--- config.mk ---
export PLATFORM = ihp-sg13g2
export DESIGN_NAME = sbus_arbiter
export DESIGN_NICKNAME = d
export VERILOG_FILES = /design/src/rtl/sbus_arbiter_pkg.sv /design/src/rtl/sbus_arbiter.sv
export SDC_FILE = /design/constraint.sdc
export NUM_CORES = 1
export LEC_CHECK = 0
export BUFFER_PORTS_ARGS = -buffer_cell sg13g2_buf_2
export CAP_MARGIN = 5
export CORE_UTILIZATION = 30
export DETAILED_ROUTE_END_ITERATION = 6
export GPL_TIMING_DRIVEN = 0
export SLEW_MARGIN = 10
export SYNTH_ARGS = -nofsm -noshare
export SYNTH_HDL_FRONTEND = slang
export SYNTH_SLANG_ARGS = --single-unit
export TNS_END_PERCENT = 100
--- constraint.sdc ---
create_clock -name clk -period 1.05 [get_ports clk]
set_input_delay 0.105 -clock clk [delete_from_list [all_inputs] [get_ports clk]]
set_output_delay 0.105 -clock clk [all_outputs]
set_load 0.005 [all_outputs]
--- src/rtl/sbus_arbiter_pkg.sv ---
// Shared types and constants for the instruction/data memory-port arbiter.
// The owner encoding doubles as the arbiter state encoding.
package sbus_arbiter_pkg;

  typedef enum logic [1:0] {
    OWN_NONE = 2'd0,
    OWN_I    = 2'd1,
    OWN_D    = 2'd2
  } arb_owner_e;

  // Instruction fetches always read whole words; callers slice to their byte-enable width.
  localparam logic [63:0] ARB_BE_ALL = '1;

  function automatic int arb_cnt_width(input int max_val);
    int w;
    w = $clog2(max_val + 1);
    return (w < 1) ? 1 : w;
  endfunction

endpackage

--- src/rtl/sbus_arbiter.sv ---
// Two-master (instruction fetch / data) arbiter for one registered memory port,
// with a fetch starvation guard and a watchdog against slaves that never ack.
module sbus_arbiter
  import sbus_arbiter_pkg::*;
#(
  parameter int ADDR_W   = 32,
  parameter int DATA_W   = 32,
  parameter int MAX_WAIT = 3,
  parameter int TIMEOUT  = 255
) (
  input  logic                clk,
  input  logic                rst,

  input  logic                i_req,
  input  logic [ADDR_W-1:0]   i_addr,
  output logic [DATA_W-1:0]   i_rdata,
  output logic                i_ack,
  output logic                i_err,

  input  logic                d_req,
  input  logic                d_we,
  input  logic [DATA_W/8-1:0] d_be,
  input  logic [ADDR_W-1:0]   d_addr,
  input  logic [DATA_W-1:0]   d_wdata,
  output logic [DATA_W-1:0]   d_rdata,
  output logic                d_ack,
  output logic                d_err,

  output logic                s_req,
  output logic                s_we,
  output logic [DATA_W/8-1:0] s_be,
  output logic [ADDR_W-1:0]   s_addr,
  output logic [DATA_W-1:0]   s_wdata,
  input  logic [DATA_W-1:0]   s_rdata,
  input  logic                s_ack,
  input  logic                s_err,

  output logic [1:0]          owner
);

  localparam int BE_W = DATA_W / 8;
  localparam int SW   = arb_cnt_width(MAX_WAIT);
  localparam int WW   = arb_cnt_width(TIMEOUT);
  localparam logic [SW-1:0] STARVE_MAX = SW'(MAX_WAIT);
  localparam logic [WW-1:0] WD_MAX     = WW'(TIMEOUT);
  localparam bit            WD_EN      = (TIMEOUT > 0);

  arb_owner_e          state_q, state_d;
  logic                s_req_q, s_req_d;
  logic                s_we_q, s_we_d;
  logic [BE_W-1:0]     s_be_q, s_be_d;
  logic [ADDR_W-1:0]   s_addr_q, s_addr_d;
  logic [DATA_W-1:0]   s_wdata_q, s_wdata_d;
  logic [SW-1:0]       starve_cnt_q, starve_cnt_d;
  logic [WW-1:0]       wd_cnt_q, wd_cnt_d;

  logic busy;
  logic timeout;
  logic done;
  logic fetch_wins;

  assign busy    = (state_q != OWN_NONE);
  assign timeout = WD_EN && busy && !s_ack && (wd_cnt_q == WD_MAX);
  assign done    = busy && (s_ack || timeout);

  // Data wins contention unless the fetch side has already lost MAX_WAIT times in a row.
  assign fetch_wins = i_req && (!d_req || (starve_cnt_q == STARVE_MAX));

  always_comb begin
    state_d      = state_q;
    s_req_d      = s_req_q;
    s_we_d       = s_we_q;
    s_be_d       = s_be_q;
    s_addr_d     = s_addr_q;
    s_wdata_d    = s_wdata_q;
    starve_cnt_d = starve_cnt_q;
    wd_cnt_d     = wd_cnt_q;

    case (state_q)
      OWN_NONE: begin
        if (fetch_wins) begin
          state_d      = OWN_I;
          s_req_d      = 1'b1;
          s_we_d       = 1'b0;
          s_be_d       = ARB_BE_ALL[BE_W-1:0];
          s_addr_d     = i_addr;
          s_wdata_d    = '0;
          starve_cnt_d = '0;
          wd_cnt_d     = '0;
        end else if (d_req) begin
          state_d   = OWN_D;
          s_req_d   = 1'b1;
          s_we_d    = d_we;
          s_be_d    = d_be;
          s_addr_d  = d_addr;
          s_wdata_d = d_wdata;
          wd_cnt_d  = '0;
          if (i_req && (starve_cnt_q != STARVE_MAX)) begin
            starve_cnt_d = starve_cnt_q + 1'b1;
          end
        end
      end

      OWN_I, OWN_D: begin
        if (done) begin
          state_d = OWN_NONE;
          s_req_d = 1'b0;
        end else if (WD_EN) begin
          wd_cnt_d = wd_cnt_q + 1'b1;
        end
      end

      default: begin
        state_d = OWN_NONE;
        s_req_d = 1'b0;
      end
    endcase
  end

  always_ff @(posedge clk or negedge rst) begin
    if (!rst) begin
      state_q      <= OWN_NONE;
      s_req_q      <= 1'b0;
      s_we_q       <= 1'b0;
      s_be_q       <= '0;
      s_addr_q     <= '0;
      s_wdata_q    <= '0;
      starve_cnt_q <= '0;
      wd_cnt_q     <= '0;
    end else begin
      state_q      <= state_d;
      s_req_q      <= s_req_d;
      s_we_q       <= s_we_d;
      s_be_q       <= s_be_d;
      s_addr_q     <= s_addr_d;
      s_wdata_q    <= s_wdata_d;
      starve_cnt_q <= starve_cnt_d;
      wd_cnt_q     <= wd_cnt_d;
    end
  end

  // Completion is returned combinationally; a watchdog expiry reports as an error.
  always_comb begin
    i_ack   = (state_q == OWN_I) && done;
    d_ack   = (state_q == OWN_D) && done;
    i_err   = i_ack && (s_ack ? s_err : 1'b1);
    d_err   = d_ack && (s_ack ? s_err : 1'b1);
    i_rdata = s_rdata;
    d_rdata = s_rdata;
  end

  assign s_req   = s_req_q;
  assign s_we    = s_we_q;
  assign s_be    = s_be_q;
  assign s_addr  = s_addr_q;
  assign s_wdata = s_wdata_q;
  assign owner   = state_q;

endmodule

## Word level (Yosys, flattened, before mapping)

Index checks and enable logic that the tools add are counted.

- Output and inout bits: 140
- Word-level logic and storage cells: 65
- Flip-flop bits (word level): 82
- Input bits: 139

- $add $sub $neg: 2
- Reductions and logical operators: 23
- Eq/ne operators: 8
- Multiplexer cells: 24

Operators by type and width:

| operator | number |
|---|---|
| $mux W32 | 4 |
| $mux W8 | 3 |
| $pmux W8 S2 | 1 |
| $mux W2 | 6 |
| $logic_and A1 B1 Y1 | 9 |
| $add A8 B1 Y8 const B | 1 |
| $eq A8 B8 Y1 const B | 1 |
| $mux W4 | 2 |
| $reduce_bool A2 Y1 | 4 |
| $mux W1 | 6 |
| $ne A2 B2 Y1 const B | 3 |
| $reduce_and A3 Y1 | 2 |
| $eq A2 B2 Y1 const B | 2 |
| $pmux W2 S2 | 1 |
| $reduce_and A2 Y1 | 2 |
| $ne A3 B3 Y1 const B | 1 |
| $add A2 B1 Y2 const B | 1 |
| $eq A2 B1 Y1 const B | 1 |
| $logic_not A1 Y1 | 2 |
| $logic_not A2 Y1 | 1 |
| $logic_or A1 B1 Y1 | 2 |
| $pmux W1 S2 | 1 |
| $reduce_or A2 Y1 | 1 |

## Longest topological paths before layout

- Word-level depth: 7
- Gate-level depth with buffers: 6
- Mapped depth without buffers: 4

## Least setup slack after synthesis

No wires, ideal clock.

- Path kind: register to register
- Start: reg state_q[1] (netlist: owner[1])
- End: reg wd_cnt_q[0]
- Path buffers: 0
- Data required time: 0.927 ns
- Library setup time: 0.123 ns
- Cell stages (with the launch flop): 5
- Slack: 0.060 ns
- Period minus slack after synthesis: 0.990 ns
- Arrival: 0.867 ns
- Cells stage by stage: dfrbpq_1 nand2b_2 a221oi_1 nor2_1 mux2_1

- Cells in the longest elaborated chain, start to end: 7
- Elaborated cells on any way between the ends: 14
- Classes of those cells: eq/ne (4); mux (1); reduce/logical (9)

Ends and longest elaborated chain:

| item | line | RTL |
|---|---|---|
| start, declared | sbus_arbiter.sv:48 | `arb_owner_e state_q, state_d;` |
| start signal, assigned | sbus_arbiter.sv:131 | `state_q <= state_d;` |
| $reduce_bool A2 Y1 | sbus_arbiter.sv:62 | `assign busy = (state_q != OWN_NONE);` |
| $logic_and A1 B1 Y1 (2 in series) | sbus_arbiter.sv:63 | `assign timeout = WD_EN && busy && !s_ack && (wd_cnt_q == WD_MAX);` |
| $logic_or A1 B1 Y1 | sbus_arbiter.sv:64 | `assign done = busy && (s_ack \|\| timeout);` |
| $logic_and A1 B1 Y1 | sbus_arbiter.sv:64 |  |
| $ne A2 B2 Y1 (no source line) | n/a |  |
| $reduce_and A3 Y1 (no source line) | n/a |  |
| end signal, assigned | sbus_arbiter.sv:138 | `wd_cnt_q <= wd_cnt_d;` |
| end, declared | sbus_arbiter.sv:55 | `logic [WW-1:0] wd_cnt_q, wd_cnt_d;` |

Several ways; a longest one is shown, not always the timed one.
A chain may end at the register's enable or synchronous reset.

## Final worst setup path

- Start: reg state_q[0] (netlist: owner[0])
- End: reg s_wdata_q[28] (netlist: s_wdata[28])

- Cells in the longest elaborated chain, start to end: 2

Ends and longest elaborated chain:

| item | line | RTL |
|---|---|---|
| $logic_not A2 Y1 | sbus_arbiter.sv:79 | `case (state_q)` |
| $reduce_and A2 Y1 (no source line) | n/a |  |
| end signal, assigned | sbus_arbiter.sv:136 | `s_wdata_q <= s_wdata_d;` |
| end, declared | sbus_arbiter.sv:53 | `logic [DATA_W-1:0] s_wdata_q, s_wdata_d;` |

Every way passes these cells.

==> run_results.csv <==
group,metric,value,unit
run_status,status,"finished with violations",
run_status,violations,"max-fanout violations, negative setup slack",
grt,grt_use_total,0.0923,
clock_tree,cts_root_buf,"buf_8",
sta,clock_skew,0.00620,ns
clock_tree,clkTransAtPathRegs,0.03,ns
setup_path,end_kind,"flop",
floorplan,core_region_area,0.0243,sq mm
floorplan,fp-row-count,41,
clock_tree,cts_tree,"done",
sta,rsz0062_at_grt,"true",
route,routedWlPerCell,27.4,um
logic_synthesis,ys.flop_type,"dfrbpq_1",
sta,hold_violations,0,
logic_synthesis,seq_area_frac_synth,0.544,
placement,dp_hpwl,19.3,mm
final_layout,final_cell_area,0.0140,sq mm
sta,max_freq,870,MHz
placement,place.gp.congestion,0.639,
final_layout,area_growth,89.6,%
grt,antenna_found_initial,0,
floorplan,ioPinCount,279,
floorplan,dieArea,0.0368,sq mm
final_layout,utilization,0.577,
setup_path,reg2reg_slack,-0.1,ns
worst_hold_path,hold_class,"input pin to flop",
route,wl,26.2,mm
clock_tree,cts.sinks,82,
logic_synthesis,synth.top_cell.area_share,0.544,
setup_path,critPathLaunchType,"flop",
setup_path,crit_type,"flop to flop",
run,cap_violations,0,
setup_path,required,1.21,ns
clock_tree,clk_latency,0.30,ns
route,drt_iter0_drc,229,
sta,setup_viol_count_final,50,
setup_path,crit_fanout,8,
logic_synthesis,ys_seq_elements,82,
logic_synthesis,synth_fp_nets,629,
sta,fin_crit,1.15,ns
sta,tightest_slew,0.257,ns
grt,grt_max_degree,17,
floorplan,die_h,192,um
power,finalPower,16.5,mW
route,drcViolationCount,0,
logic_synthesis,synth_area_per_cell,15.1,sq um
route,ant_nets,0,
setup_path,r2r_start,"owner[0]$_DFFE_PN0P_",
floorplan,die_x,192,um
sta,whs,0.0101,ns
route,dr.pass1.iters,4,
logic_synthesis,synth.area.top_cells,"dfrbpq_1, nand3_1, buf_1",
logic_synthesis,synth_cells,490,
grt,grt_pass1_wl,37.9,mm
sta,drv_slew,0,
sta,relSlewSlack,0.898,
power,p_leak,794,nW
placement,portBuffers,246,
final_layout,drive_above_1_share,0.387,
setup_path,cp.arrival,1.31,ns
logic_synthesis,yosysWarnings,1,
sta,worst_slack,-0.0999,ns
placement,dp_slack,-0.597,ns
floorplan,start_util,0.304,
power,power_density,1180,mW/mm^2
sta,drv_fanout,1,
logic_synthesis,netlist_area,0.00738,sq mm
setup_path,startpoint,"owner[0]$_DFFE_PN0P_",
logic_synthesis,synth_cell_type_count,28,
worst_hold_path,hold_start,"i_addr[1]",
grt,globalRoute.totalOverflow,0,
route,vias,4850,
final_layout,nNetsFinal,1083,
clock_tree,cts_inserted_buffers,17,
clock_tree,htree_levels,4,
grt,grt_pass1_vias,5166,
final_layout,antenna_cells,0,
placement,place_area,0.00989,sq mm
clock_tree,clockBufferDepth,2,
logic_synthesis,synth.most_common_cell,"nand3_1",
floorplan,taps,0,
logic_synthesis,synth_area_leader_cell,"dfrbpq_1",
route,drt-vias-per-instance,5.07,
power,peakVddDrop,21.8,mV
logic_synthesis,synthTopCellsByCount,"nand3_1, buf_1, dfrbpq_1",
sta,finalCritPeriodShare,1.10,
[critical path: stages (launching register included)]
cell and delay, ns:
dfrbpq_2 0.20, nor2_2 0.12, nor2b_2 0.19, nand2_2 0.14, buf_8 0.12, buf_16 0.07
buf_16 0.07, o21ai_1 0.10
[sequential cells by signal, indices dropped and copies added, names as in the netlist]
signal and flops:
s_be 4, s_addr 32, starve_cnt_q 2, owner 2
s_req 1, s_we 1, wd_cnt_q 8, s_wdata 32
[cells by family after synthesis]
family / after synthesis / share of synthesized area
and+or+nand+nor: 207 / 0.240
muxes: 3 / 0.00738
buffers and inverters: 136 / 0.126
AOI/OAI and AO/OA: 61 / 0.0801
DFF: 82 / 0.544
xor gates and xnor gates: 1 / 0.00197
[path summary, 6_finish.rpt]
check	to	depth (start not counted)
worst max-delay path	s_wdata[28]$_DFFE_PN0P_	7
worst min-delay path	s_addr[1]$_DFFE_PN0P_	3
worst max register to register	s_wdata[28]$_DFFE_PN0P_	7
worst min register to register	s_wdata[11]$_DFFE_PN0P_	2
max in group asynchronous	s_addr[14]$_DFFE_PN0P_	4
min in group asynchronous	starve_cnt_q[0]$_DFFE_PN0P_	2
[per-stage QoR]
stage | std cells | setup TNS (ns)
after floorplan | 490 | 0
after global placement | 736 | -49.03
after detailed placement | 774 | -31.84
after CTS | 933 | -0.985
after global routing | 956 | -8.16
final | 956 | -1.75
[cell usage in the layout (no fill, tap or decap), drive strengths merged, types with 4 or more instances in the layout]
master       Yosys  routed
nand3           99      99
dfrbpq          82      82
o21ai           46      46
dlygate4sd3      0      85
a21o             7       7
buf             91     458
inv             45      59
a22oi            4       4
nand2b           6       6
nand2           74      74
nor2             8       8
nor2b            5       5
[metal layers]
metal,share of wire,up-vias,routed length [um],track usage
Metal5,0,-,0,0
Metal4,0.019,0,501,0.00242
Metal3,0.44,86,11600,0.149
Metal2,0.54,2230,14200,0.226
Metal1,-,2534,-,-
[report_power, final]
part	internal, mW	switching, mW
Combinational	3.91	2.62
Clock	2.32	1.06
Sequential	6.12	0.443
Total	12.3	4.12
[timing repair]
action	CTS	global route
hold buffers	85	0
pin swaps	22	53
hold endpoints to repair	66	0
setup buffers	51	47
gates resized for setup	115	71
setup endpoints to repair	86	86
[final cells by class]
cell class	instances	area [sq um]
multi-input combinational	272	2510
clock buffer	17	749
fill	1270	10300
inverter	45	245
buffer	85	965
sequential	82	4040
clock inverter	14	76.2
timing repair buffer	441	5410
Power figures use the tool's default switching activity.
